### config.mk
export PLATFORM = ihp-sg13g2
export DESIGN_NAME = fb_write_sched
export DESIGN_NICKNAME = d
export VERILOG_FILES = /design/src/rtl/fb_write_sched.sv
export SDC_FILE = /design/constraint.sdc
export NUM_CORES = 1
export LEC_CHECK = 0
export ABC_AREA = 1
export BUFFER_PORTS_ARGS = -buffer_cell sg13g2_buf_2
export CAP_MARGIN = 20
export CORE_ASPECT_RATIO = 0.8
export CORE_UTILIZATION = 55
export DETAILED_ROUTE_END_ITERATION = 8
export GPL_TIMING_DRIVEN = 0
export PLACE_DENSITY = 0.92
export SKIP_LAST_GASP = 1
export SLEW_MARGIN = 0
export SYNTH_ARGS = -nofsm -noshare
export SYNTH_HDL_FRONTEND = slang
export SYNTH_SLANG_ARGS = --single-unit
### constraint.sdc
create_clock -name clock -period 3.5 [get_ports clock]
set_clock_uncertainty 0.05 [all_clocks]
set_input_delay 0.525 -clock clock [delete_from_list [all_inputs] [get_ports clock]]
set_output_delay 0.525 -clock clock [all_outputs]
set_load 0.03 [all_outputs]
### src/rtl/fb_write_sched.sv
// Write-port scheduler for the mmio_vga framebuffer window: round-robin between two
// requesters, with a full-window fill engine that takes absolute priority.
module fb_write_sched #(
  parameter logic [15:0] BASE_ADDR = 16'h200,
  parameter logic [15:0] LAST_ADDR = 16'h5FF,
  parameter int          DATA_W    = 8
) (
  input  logic              clock,
  input  logic              reset_n,
  input  logic              a_req,
  input  logic [15:0]       a_addr,
  input  logic [DATA_W-1:0] a_data,
  output logic              a_ack,
  input  logic              b_req,
  input  logic [15:0]       b_addr,
  input  logic [DATA_W-1:0] b_data,
  output logic              b_ack,
  input  logic              fill_start,
  input  logic [DATA_W-1:0] fill_value,
  output logic              fill_busy,
  output logic              fill_done,
  output logic              err_oor,
  output logic [15:0]       wr_addr,
  output logic [DATA_W-1:0] wr_data,
  output logic              wr_en
);

  // state | meaning
  // IDLE  | arbitrate A/B round-robin, accept fill_start
  // FILL  | one fill write per clock from BASE_ADDR to LAST_ADDR, requesters stalled
  localparam logic IDLE = 1'b0;
  localparam logic FILL = 1'b1;

  logic              state;
  logic [15:0]       cnt;
  logic [DATA_W-1:0] fill_val;
  logic              last_b;

  logic              arb_ok;
  logic [15:0]       gnt_addr;
  logic [DATA_W-1:0] gnt_data;
  logic              gnt_in_win;

  // Acks are gated by reset so nothing is consumed while the block is held in reset.
  assign arb_ok = reset_n && (state == IDLE) && !fill_start;
  assign a_ack  = arb_ok && a_req && (!b_req || last_b);
  assign b_ack  = arb_ok && b_req && (!a_req || !last_b);

  assign gnt_addr   = a_ack ? a_addr : b_addr;
  assign gnt_data   = a_ack ? a_data : b_data;
  assign gnt_in_win = (gnt_addr >= BASE_ADDR) && (gnt_addr <= LAST_ADDR);

  assign fill_busy = (state == FILL);

  always_ff @(posedge clock or negedge reset_n) begin
    if (!reset_n) begin
      state     <= IDLE;
      cnt       <= BASE_ADDR;
      fill_val  <= '0;
      last_b    <= 1'b1;
      wr_addr   <= BASE_ADDR;
      wr_data   <= '0;
      wr_en     <= 1'b0;
      fill_done <= 1'b0;
      err_oor   <= 1'b0;
    end else begin
      wr_en     <= 1'b0;
      fill_done <= 1'b0;
      err_oor   <= 1'b0;
      if (state == FILL) begin
        wr_en   <= 1'b1;
        wr_addr <= cnt;
        wr_data <= fill_val;
        if (cnt == LAST_ADDR) begin
          fill_done <= 1'b1;
          state     <= IDLE;
        end else begin
          cnt <= cnt + 16'd1;
        end
      end else if (fill_start) begin
        state    <= FILL;
        cnt      <= BASE_ADDR;
        fill_val <= fill_value;
      end else if (a_ack || b_ack) begin
        last_b <= b_ack;
        if (gnt_in_win) begin
          wr_en   <= 1'b1;
          wr_addr <= gnt_addr;
          wr_data <= gnt_data;
        end else begin
          err_oor <= 1'b1;
        end
      end
    end
  end

endmodule

# After elaboration in Yosys (flattened, before gate mapping)
# Index checks and enable logic that the tools add are counted.
# word_totals
regBits	53
input_bits	61
out_inout_bits	30
# classes
add_sub_neg	1
n_lt_le_gt_ge	2
n_eq_ne	3
mux	26
bitwise_logic	2
n_reduce_logical	21
# op_table
cell	n
16-bit 2-to-1 mux	8
8-bit 2-to-1 mux	5
16-bit by 1-bit adder with 16-bit output (second input constant)	1
16-bit by 11-bit equality test with 1-bit output (second input constant)	1
16-bit by 10-bit greater-or-equal comparator with 1-bit output (second input constant)	1
16-bit by 11-bit less-or-equal comparator with 1-bit output (second input constant)	1
1-bit 2-to-1 mux	13
1-bit logical AND	7
3-bit AND reduction	2
2-bit nonzero test	3
1-bit zero test	4
2-bit AND reduction	2
1-bit logical OR	3
2-bit by 1-bit != test with 1-bit output (second input constant)	1
2-bit != test (second input constant)	1
1-bit inverter	2

# Longest topological paths before layout
# Gate-level depths: netlist (run 1).
# logic_depth
ltp_word	12
depth_mapped	14
depth_no_buf	11

# Worst setup path after synthesis (run 1)
# Ideal clock, no wire load.
# synth_timing
kind	input port to flip-flop
startpoint	in reset_n
endpoint	reg wr_addr[0]
setup_ps	118
arrival_time_ps	1522
required_ps	3332
setup_slack_ps	1810
path_stages	13
n_path_buf	3
cell_sequence	inv_2 > nor3_2 > nand2_2 > buf_4 > inv_1 > nor2_1 > inv_1 > nand3_1 > buf_4 > nand2_2 > buf_8 > nand2_2 > nand2_1
# synth_between
elab_chain_len	9
elab_cells_between_ends	18
# synth_rtl
item	line_no	source
from (decl)	9	input logic reset_n,
1-bit logical AND (*) (2 in a row)	45	assign arb_ok = reset_n && (state == IDLE) && !fill_start;
1-bit logical AND (*) (2 in a row)	46	assign a_ack = arb_ok && a_req && (!b_req || last_b);
net a_ack	13	output logic a_ack,
16-bit 2-to-1 mux	49	assign gnt_addr = a_ack ? a_addr : b_addr;
16-bit by 10-bit greater-or-equal comparator with 1-bit output, or another cell as far along	51	assign gnt_in_win = (gnt_addr >= BASE_ADDR) && (gnt_addr <= LAST_ADDR);
1-bit logical AND / 16-bit 2-to-1 mux (equally long branches)	51, 84	
2-bit nonzero test (no source line) / 16-bit 2-to-1 mux (equally long branches)	--	
3-bit AND reduction (no source line) / 16-bit 2-to-1 mux (equally long branches)	--	
to (signal assigned)	72	wr_addr <= cnt;
to (signal assigned)	88	wr_addr <= gnt_addr;
to (decl)	23	output logic [15:0] wr_addr,
# Mark *: on every way through the listed nets, which the timed path passes. The rest lies on a longest branch. The select of a mux whose other input is x is not followed.
# A chain may end at the register's enable or synchronous reset.

# Final worst setup path (run 1)
# layout_timing
startpoint	in reset_n
endpoint	reg wr_addr[5]
# layout_between
elab_chain_len	9
elab_cells_between_ends	18
# layout_rtl
item	line_no
1-bit logical AND (*) (2 in a row)	45
1-bit logical AND (2 in a row)	46
16-bit 2-to-1 mux	49
16-bit by 10-bit greater-or-equal comparator with 1-bit output, or another cell as far along	51
1-bit logical AND / 16-bit 2-to-1 mux (equally long branches)	51, 84
2-bit nonzero test (no source line) / 16-bit 2-to-1 mux (equally long branches)	--
3-bit AND reduction (no source line) / 16-bit 2-to-1 mux (equally long branches)	--
# Every way passes the cells marked *; elsewhere a longest branch is shown, timed or not. The select of a mux whose other input is x is not followed.

==> flow_summary.json, run 1 <==
{
  "postCtsHoldBufs": 0,
  "grt-ovfl-total": 0,
  "setup_ws_ns": 0.960,
  "worst-path-max-fanout": 8,
  "min_to": "wr_addr[15]",
  "worstHoldStart": "cnt[15]",
  "outcome": "finished clean",
  "tap_cells": 0,
  "peakVddDrop_mv": 5.88,
  "seq_area_frac_synth_pct": 49.1,
  "fillCellCount": 433,
  "grt_setup_unrepaired": "false",
  "drt_first_iter_violations": 200,
  "hpwl_um": 10000,
  "grt_pass1_vias": 2902,
  "drc": 0,
  "clock_path_buffers": 2,
  "clk_pin_slew_worst_paths_ns": 0.05,
  "clk_latency_ns": 0.24,
  "r2r_end": "wr_addr[5]",
  "initial_core_util_pct": 58.3,
  "max_freq_ghz": 0.394,
  "cts_tree": "done",
  "die_x_um": 145,
  "grt_pass1_wl_um": 18700,
  "routedLengthmetal2_um": 6390,
  "layout.cells.non_filler": 491,
  "cts_max_level": 3,
  "wl_metal4_um": 412,
  "maxCapViolations": 0,
  "dieHeight_um": 123,
  "dr.pass1.iters": 4,
  "synth_nets": 421,
  "total_power_w": 0.00159,
  "via_per_inst": 5.87,
  "routedWlPerCell_um": 25.0,
  "numCtsBuffers": 9,
  "synth_area_mm2": 0.00528,
  "ctsResizeCount": 0,
  "power_density_mw_per_mm2": 247,
  "syn_area_per_cell_um2": 14.7,
  "dieArea_mm2": 0.0177,
  "crit_required_ns": 3.57,
  "path_cells": "buf_2 -> buf_1 -> buf_1 -> inv_2 -> nor3_2 -> nand2_2 -> buf_4 -> buf_1 -> nand2_1 -> nand2_1 -> nor2_1 -> nor2b_2 -> nand3_1 -> buf_4 -> nand2_2 -> buf_8 -> buf_1 -> nand2_2 -> nand2_1",
  "setup_tns_ns": 0,
  "rrSetupSlack_ns": 1.55,
  "crit_slowest_cell": "buf_1",
  "area_growth_pct": 22.2,
  "worst_pin_slew_ns": 0.286,
  "path_common_cell": "buf_1",
  "pre_cts_ws_ns": 0.736,
  "post-route-min-period_ns": 2.54,
  "antenna_found_initial": 0,
  "critPathCaptureType": "flop",
  "grt_use_total_pct": 9.28,
  "slew_viol_final": 0,
  "clock-sinks": 53,
  "critPathKind": "input port to flop",
  "slew_headroom_pct": 88.6,
  "setup_viol": 0,
  "postCtsSetupRepairBufs": 0,
  "fin_nets": 551,
  "port_buffers": 90,
  "hold_path_class": "flop to flop",
  "holdPathStages": 2,
  "grt_max_degree": 9,
  "num_vias": 2882,
  "drv_fanout": 0,
  "r2r-start": "fill_busy",
  "slowest_delay_ns": 0.25,
  "rr_worst_depth": 15,
  "rows": 22,
  "coreArea_mm2": 0.00906,
  "post-route-util_pct": 71.3,
  "p_leak_nw": 203,
  "worstPathArrival_ns": 2.61,
  "io_pins": 91,
  "cts-root-buf": "buf_4",
  "syn_inst": 360,
  "ys_seq_elements": 53,
  "metal3_length_um": 5450,
  "diodes": 0,
  "hold_viol_final": 0,
  "startpoint_type": "input port",
  "fin_crit_sh_pct": 72.6,
  "yosys_warnings": 1,
  "synthDistinctLibCells": 26,
  "wl_um": 12300,
  "drive_gt1_share_pct": 26.9,
  "globalplace.congestion": 0.546,
  "antenna_violating_nets_post_route": 0,
  "dp_cells": 479
}
==> logic make-up (layout without fill, tap and decap cells) <==
family                 count (synthesis)  after routing  share of synthesized area, %
flip-flops                            53             53                          49.1
buffers and inverters                 54            185                          7.59
AO/OA/AOI/OAI                         61             61                          10.7
multiplexers                           8              8                          2.75
AND/OR/NAND/NOR                      184            184                          29.8
==> cell usage in the layout (no fill, tap or decap), drive strengths merged, types with 8 or more instances in the layout <==
cell type / instances
a21oi: 14
buf: 147
dfrbpq: 53
inv: 38
mux2: 8
nand2: 99
nand2b: 19
nand3: 38
nor2: 13
o21ai: 44
==> cell type report <==
type | instances | area (µm²) | share of cell area, %
Timing Repair Buffer | 119 | 1030 | 15.9
Sequential cell | 53 | 2600 | 40.2
Clock inverter | 3 | 16.3 | 0.253
Buffer | 19 | 207 | 3.20
Clock buffer | 9 | 131 | 2.02
Multi-Input combinational cell | 253 | 2290 | 35.4
Inverter | 35 | 194 | 3.01
==> worst max-delay path, delay by kind of cell <==
kind	cells	cell delay, ns
buf+inv	9	1.18
simple gates	10	0.88
==> registers in the layout, summed over array words and instances, names as in the netlist <==
name and flops:
wr_data 8, fill_busy 1, fill_done 1, wr_en 1, last_b 1, cnt 16, fill_val 8, err_oor 1
wr_addr 16
==> routing by layer <==
layer / up-vias / GRT usage, % / share of wire, %
Metal1: 1476 / - / -
Metal2: 1312 / 22.3 / 52
Metal3: 92 / 15.4 / 44
Metal4: 2 / 0.205 / 3.4
Metal5: - / 0 / 0.024
==> power by group <==
group          internal (W)  switching [W]
logic              0.000130       0.000193
registers          0.000984      0.0000616
clock network     0.0000973       0.000126
total               0.00121       0.000381
==> synth_stat cells <==
cell type / instances / area share [%]
a21o_1: 1 / 0.24
a21oi_1: 13 / 2.2
a21oi_2: 1 / 0.27
a22oi_1: 2 / 0.41
and2_1: 1 / 0.17
and3_1: 2 / 0.48
buf_1: 12 / 1.6
buf_4: 5 / 1.4
buf_8: 2 / 0.89
dfrbpq_1: 53 / 49
inv_1: 33 / 3.4
inv_2: 2 / 0.27
mux2_1: 8 / 2.7
nand2_1: 78 / 11
nand2_2: 21 / 4.3
nand2b_1: 19 / 3.3
nand3_1: 38 / 6.5
nand3b_1: 2 / 0.48
nand4_1: 3 / 0.62
nor2_1: 13 / 1.8
nor2b_1: 1 / 0.17
nor2b_2: 1 / 0.24
nor3_1: 3 / 0.52
nor3_2: 1 / 0.31
nor4_1: 1 / 0.21
o21ai_1: 44 / 7.6
==> per-stage QoR <==
stage / hold WS [ns] / cell area [µm²]
after floorplan: 0.221 / 5280
after global placement: 0.232 / 6100
after detailed placement: 0.238 / 6310
after CTS: 0.249 / 6460
after global routing: 0.268 / 6460
final: 0.247 / 6460
==> how the worst max path moves through the flow <==
stage | end | from | cells past startpoint
after floorplan | wr_addr[0] | reset_n | 13
after CTS | wr_addr[5] | reset_n | 18
after global placement | wr_addr[7] | reset_n | 14
final | wr_addr[5] | reset_n | 19
after detailed placement | wr_data[7] | reset_n | 18
after global routing | wr_addr[7] | reset_n | 18
Note: power is estimated with default switching activity, not from simulation.
==> inputs of run 2 (changes only) <==
--- a/config.mk
+++ b/config.mk
@@ -9,10 +9,10 @@
 export BUFFER_PORTS_ARGS = -buffer_cell sg13g2_buf_2
 export CAP_MARGIN = 20
 export CORE_ASPECT_RATIO = 0.8
-export CORE_UTILIZATION = 55
+export CORE_UTILIZATION = 48
 export DETAILED_ROUTE_END_ITERATION = 8
 export GPL_TIMING_DRIVEN = 0
-export PLACE_DENSITY = 0.92
+export PLACE_DENSITY = 0.86
 export SKIP_LAST_GASP = 1
 export SLEW_MARGIN = 0
 export SYNTH_ARGS = -nofsm -noshare
==> constraint.sdc (replaced) <==
create_clock -name clock -period 2.1 [get_ports clock]
set_clock_uncertainty 0.05 [all_clocks]
set_input_delay 0.315 -clock clock [delete_from_list [all_inputs] [get_ports clock]]
set_output_delay 0.315 -clock clock [all_outputs]
set_load 0.03 [all_outputs]
==> run 2 against run 1 <==
Effect of this change: design area increased by 0.45%; worst hold slack got worse by 0.024 ns; highest routed layer is now Metal4; via count decreased by 2.2%; largest power group unchanged; sequential cell count unchanged.
==> flow_summary.json, run 2 (synthesis results as in run 1) <==
{
  "grt_max_degree": 9,
  "clock_path_buffers": 2,
  "peakVddDrop_mv": 8.06,
  "dieArea_mm2": 0.0196,
  "dp_cells": 479,
  "dieHeight_um": 129,
  "use_metal4_pct": 0.122,
  "final_common_cell": "buf_2",
  "initial_core_util_pct": 49.9,
  "hold_viol_final": 0,
  "drv_fanout": 0,
  "rr_worst_depth": 15,
  "num_vias": 2820,
  "final_area_mm2": 0.00649,
  "fin_nets": 552,
  "power_density_mw_per_mm2": 408,
  "worst-path-max-fanout": 8,
  "maxCapViolations": 0,
  "area_growth_pct": 22.8,
  "pre_cts_ws_ns": -0.433,
  "setup_ws_ns": 0.247,
  "grt_use_total_pct": 8.60,
  "clk_latency_ns": 0.23,
  "startpoint_type": "input port",
  "holdPathStages": 2,
  "slew_headroom_pct": 88.8,
  "cts_max_level": 3,
  "clock-sinks": 53,
  "setup_viol": 0,
  "diodes": 0,
  "reg_top3": "cnt (16), wr_addr (16)",
  "p_leak_nw": 295,
  "cts_tree": "done",
  "post_dp_cell_area_mm2": 0.00631,
  "crit_family": "buffers and inverters",
  "fin_crit_sh_pct": 88.2,
  "routedWlPerCell_um": 24.8,
  "hold_path_class": "input port to flop",
  "rows": 24,
  "crit_slowest_cell": "o21ai_1",
  "worst_pin_slew_ns": 0.281,
  "routedLengthmetal2_um": 6850,
  "critPathKind": "input port to flop",
  "drc": 0,
  "grt_setup_unrepaired": "false",
  "numCtsBuffers": 9,
  "wl_metal4_um": 309,
  "cts-root-buf": "buf_4",
  "crit_required_ns": 2.16,
  "antenna_violating_nets_post_route": 0,
  "tap_cells": 0,
  "max_freq_ghz": 0.540,
  "postCtsHoldBufs": 0,
  "dr.pass1.iters": 4,
  "clk_pin_slew_worst_paths_ns": 0.05,
  "metal3_length_um": 5050,
  "layout_common_cells": "buf_2, nand2_1, dfrbpq_1",
  "worstPathArrival_ns": 1.92,
  "wl_um": 12200,
  "grt_pass1_wl_um": 18800,
  "slew_viol_final": 0,
  "post-route-min-period_ns": 1.85,
  "path_cells": "buf_2 -> buf_8 -> inv_2 -> nor3_2 -> nand2_2 -> buf_4 -> buf_1 -> o21ai_1 -> nand2_1 -> nand2_1 -> nand3_1 -> buf_4 -> nand2_2 -> buf_8 -> buf_2 -> nand2_2 -> nand2_1",
  "io_pins": 91,
  "grtUsagemetal2_pct": 23.3,
  "hpwl_um": 10000,
  "slowest_delay_ns": 0.15,
  "port_buffers": 90,
  "outcome": "finished clean",
  "layout.cells.non_filler": 492,
  "grt_pass1_vias": 2891,
  "cp.depth": 17,
  "drive_gt1_share_pct": 27.6,
  "critPathCaptureType": "flop",
  "grt-ovfl-total": 0,
  "drt_first_iter_violations": 147,
  "globalplace.congestion": 0.508,
  "die_x_um": 152,
  "coreArea_mm2": 0.0106,
  "metal3_usage_pct": 12.6,
  "top_usage_layer": "Metal2",
  "via_per_inst": 5.73,
  "worst-path-buf-inv": 8,
  "antenna_found_initial": 0
}
## run 2: cell types whose count changed in the layout (fill, tap and decap cells not counted), sizes merged
cell,previous run,this run
buf,147,148
## run 2: where the power goes
group	total (W)	internal, W	switching, W
Combinational	0.000534	0.000219	0.000315
Sequential	0.00174	0.00164	0.0000973
Clock	0.000373	0.000162	0.000211
## run 2: timing repair
action                     4_1_cts  5_1_grt
pin swaps                        1        1
setup endpoints to repair       23       23
setup buffers                    1        1
resized for setup                3        3
hold endpoints to repair         0        0
## run 2: worst paths after layout
path | from | to | slack, ns
setup / recovery | reset_n | wr_addr[8] | 0.25
hold / removal | fill_value[1] | fill_val[1] | 0.22
setup reg to reg | last_b | wr_addr[8] | 0.29
hold reg to reg | cnt[15] | wr_addr[15] | 0.25
max in group asynchronous | reset_n | cnt[11] | 1.21
min in group asynchronous | reset_n | wr_addr[9] | 0.25
## run 2: cell type report
class / count / area (µm²)
clock inverter: 3 / 16.3
inverter: 35 / 194
fill: 563 / 4100
sequential: 53 / 2600
multi-input combinational: 253 / 2290
buffer: 19 / 207
timing repair buffer: 120 / 1060
clock buffer: 9 / 131
## run 2: metrics by stage
| stage | total power (W) | utilization [%] | hold slack, ns | setup TNS, ns |
|---|---|---|---|---|
| floorplan | 0.00207 | - | 0.221 | 0 |
| global placement | 0.00226 | 57.6 | 0.235 | -4.56 |
| detailed placement | 0.00228 | 59.6 | 0.236 | -9.03 |
| CTS | 0.00265 | 61.1 | 0.212 | 0 |
| global route | 0.00276 | 61.3 | 0.197 | 0 |
| finish | 0.00264 | 61.3 | 0.222 | 0 |
## run 2: metal layers
layer   share of wire (%)  vias to the layer above
Metal1                  -                     1486
Metal2                 56                     1279
Metal3                 41                       55
Metal4                2.5                        0
Metal5                  0                        -
## run 2: worst reg2reg max path, stage by stage, from the launching register on
cell and delay (ns):
dfrbpq_1 0.21, a21oi_2 0.13, nand2_2 0.07, buf_4 0.10, buf_1 0.15, nand2_1 0.10, nand2_1 0.07, nand3_1 0.11
nor2b_2 0.08, nand3_1 0.09, buf_4 0.12, nand2_2 0.06, buf_8 0.09, buf_2 0.15, nand2_2 0.06, nand2_1 0.04
==> inputs of run 3 (changes only) <==
--- a/config.mk
+++ b/config.mk
@@ -9,10 +9,10 @@
 export BUFFER_PORTS_ARGS = -buffer_cell sg13g2_buf_2
 export CAP_MARGIN = 20
 export CORE_ASPECT_RATIO = 0.8
-export CORE_UTILIZATION = 48
+export CORE_UTILIZATION = 55
 export DETAILED_ROUTE_END_ITERATION = 8
 export GPL_TIMING_DRIVEN = 0
-export PLACE_DENSITY = 0.86
+export PLACE_DENSITY = 0.92
 export SKIP_LAST_GASP = 1
 export SLEW_MARGIN = 0
 export SYNTH_ARGS = -nofsm -noshare
==> constraint.sdc (replaced) <==
create_clock -name clock -period 2.4 [get_ports clock]
set_clock_uncertainty 0.05 [all_clocks]
set_input_delay 0.36 -clock clock [delete_from_list [all_inputs] [get_ports clock]]
set_output_delay 0.36 -clock clock [all_outputs]
set_load 0.03 [all_outputs]
==> run 3 against run 2 <==
Effect of this change: sequential power fell by 13%; first-iteration DRC count increased by 20%; routed wire length rose by 0.70%; critical endpoint is now wr_data[6]; design area about the same; core utilization increased by 10 points; largest power group unchanged.
==> flow_summary.json, run 3 (synthesis results as in run 1) <==
{
  "grt-ovfl-total": 0,
  "wl_um": 12300,
  "clock_path_buffers": 2,
  "coreArea_mm2": 0.00906,
  "power_density_mw_per_mm2": 358,
  "total_power_w": 0.00232,
  "cts_max_level": 3,
  "clk_latency_ns": 0.24,
  "reg_top3": "cnt (16), wr_addr (16)",
  "final_common_cell": "buf_2",
  "worstPathArrival_ns": 2.25,
  "hold_path_class": "flop to flop",
  "drive_gt1_share_pct": 27.3,
  "routedLengthmetal2_um": 6290,
  "tap_cells": 0,
  "peakVddDrop_mv": 8.60,
  "postCtsHoldBufs": 0,
  "p_leak_nw": 202,
  "setup.worst_path.start": "reset_n",
  "post-route-min-period_ns": 2.18,
  "routedWlPerCell_um": 24.8,
  "max_freq_ghz": 0.458,
  "io_pins": 91,
  "initial_core_util_pct": 58.3,
  "worst-path-max-fanout": 8,
  "cts-root-buf": "buf_4",
  "min_to": "wr_addr[15]",
  "area_growth_pct": 22.9,
  "clock-sinks": 53,
  "r2r-start": "fill_busy",
  "fin_crit_sh_pct": 91.0,
  "layout.cells.non_filler": 495,
  "die_x_um": 145,
  "rr_worst_depth": 14,
  "fin_nets": 555,
  "dr.pass1.iters": 4,
  "cp.depth": 18,
  "clk_pin_slew_worst_paths_ns": 0.05,
  "path_cells": "buf_2 -> buf_1 -> buf_2 -> inv_2 -> nor3_2 -> nand2_2 -> buf_4 -> buf_1 -> nor2_1 -> a21oi_1 -> nand2_1 -> nand2_1 -> nand3_1 -> buf_4 -> buf_4 -> buf_1 -> nand3_1 -> nand2_1",
  "grt_pass1_wl_um": 18700,
  "layout_common_cells": "buf_2, nand2_1, dfrbpq_1",
  "num_vias": 2916,
  "dp_cells": 479,
  "crit_slowest_cell": "buf_2",
  "antenna_violating_nets_post_route": 0,
  "drv_fanout": 0,
  "setup_viol": 0,
  "grt_use_total_pct": 9.28,
  "grt_pass1_vias": 2902,
  "hpwl_um": 10000,
  "holdPathStages": 2,
  "diodes": 0,
  "hold_slack_ns": 0.247,
  "fillCellCount": 432,
  "drt_first_iter_violations": 176,
  "grt_max_degree": 9,
  "startpoint_type": "input port",
  "slowest_delay_ns": 0.19,
  "grt_setup_unrepaired": "false",
  "port_buffers": 90,
  "crit_required_ns": 2.47,
  "numCtsBuffers": 9,
  "cts_tree": "done",
  "slew_viol_final": 0,
  "slew_headroom_pct": 88.6,
  "dieHeight_um": 123,
  "maxCapViolations": 0,
  "globalplace.congestion": 0.546,
  "post-route-util_pct": 71.6,
  "metal3_length_um": 5520,
  "rows": 22,
  "worst_pin_slew_ns": 0.286,
  "dieArea_mm2": 0.0177,
  "worst-path-buf-inv": 9,
  "hold_viol_final": 0,
  "rrSetupSlack_ns": 0.57,
  "antenna_found_initial": 0,
  "r2r_end": "wr_data[6]",
  "wl_metal4_um": 481,
  "critPathKind": "input port to flop",
  "critPathCaptureType": "flop",
  "worstHoldStart": "cnt[15]",
  "setup_tns_ns": 0,
  "outcome": "finished clean",
  "via_per_inst": 5.89,
  "crit_family": "buffers and inverters",
  "drc": 0
}
==> run 3: changes by cell type in the layout (fill, tap and decap cells not counted), sizes merged <==
cell / previous run / this run
buf: 148 / 151
==> run 3: worst max-delay path by stage <==
stage | endpoint | slack [ns]
3_3_place_gp | wr_addr[7] | 0.10
4_1_cts | wr_addr[5] | 0.04
3_5_place_dp | wr_data[7] | -0.20
5_1_grt | wr_addr[2] | 0.04
6_report | wr_data[6] | 0.22
2_1_floorplan | wr_addr[0] | 0.87
==> run 3: stage by stage <==
stage	worst slack, ns	instance area [µm²]
finish	0.217	6490
global route	0.0450	6490
CTS	0.0446	6460
detailed placement	-0.199	6310
global placement	0.102	6100
floorplan	0.875	5280
==> run 3: area by class of cell <==
cell class | instances | area [µm²] | share of cell area (%)
Multi-Input combinational cell | 253 | 2290 | 35.2
Inverter | 35 | 194 | 2.99
Clock buffer | 9 | 131 | 2.01
Timing Repair Buffer | 123 | 1060 | 16.3
Sequential cell | 53 | 2600 | 40.0
Clock inverter | 3 | 16.3 | 0.252
Buffer | 19 | 207 | 3.19
==> run 3: what timing repair did <==
item / CTS / global route
setup buffers: 0 / 4
resized for setup: 0 / 3
endpoints found under the setup margin: 0 / 23
==> run 3: worst reg2reg max path, stage delays in order (launching register included) <==
cell and delay (ns):
dfrbpq_1 0.22, nor3_2 0.19, nand2_2 0.10, buf_4 0.10, buf_1 0.13, nor2_1 0.08
a21oi_1 0.07, nand2_1 0.05, nand2_1 0.08, nand3_1 0.07, buf_4 0.12, buf_4 0.10
buf_1 0.15, nand3_1 0.13, nand2_1 0.06
==> run 3: per-layer routing <==
metal   share of wire (%)  global-route usage, %
Metal5                  0                      0
Metal4                3.9                  0.205
Metal3                 45                   15.4
Metal2                 51                   22.3
==> run 3: power breakdown <==
part           switching [W]  internal, W  total (W)
registers          0.0000894      0.00143    0.00152
logic               0.000282     0.000190   0.000473
clock network       0.000185     0.000142   0.000327
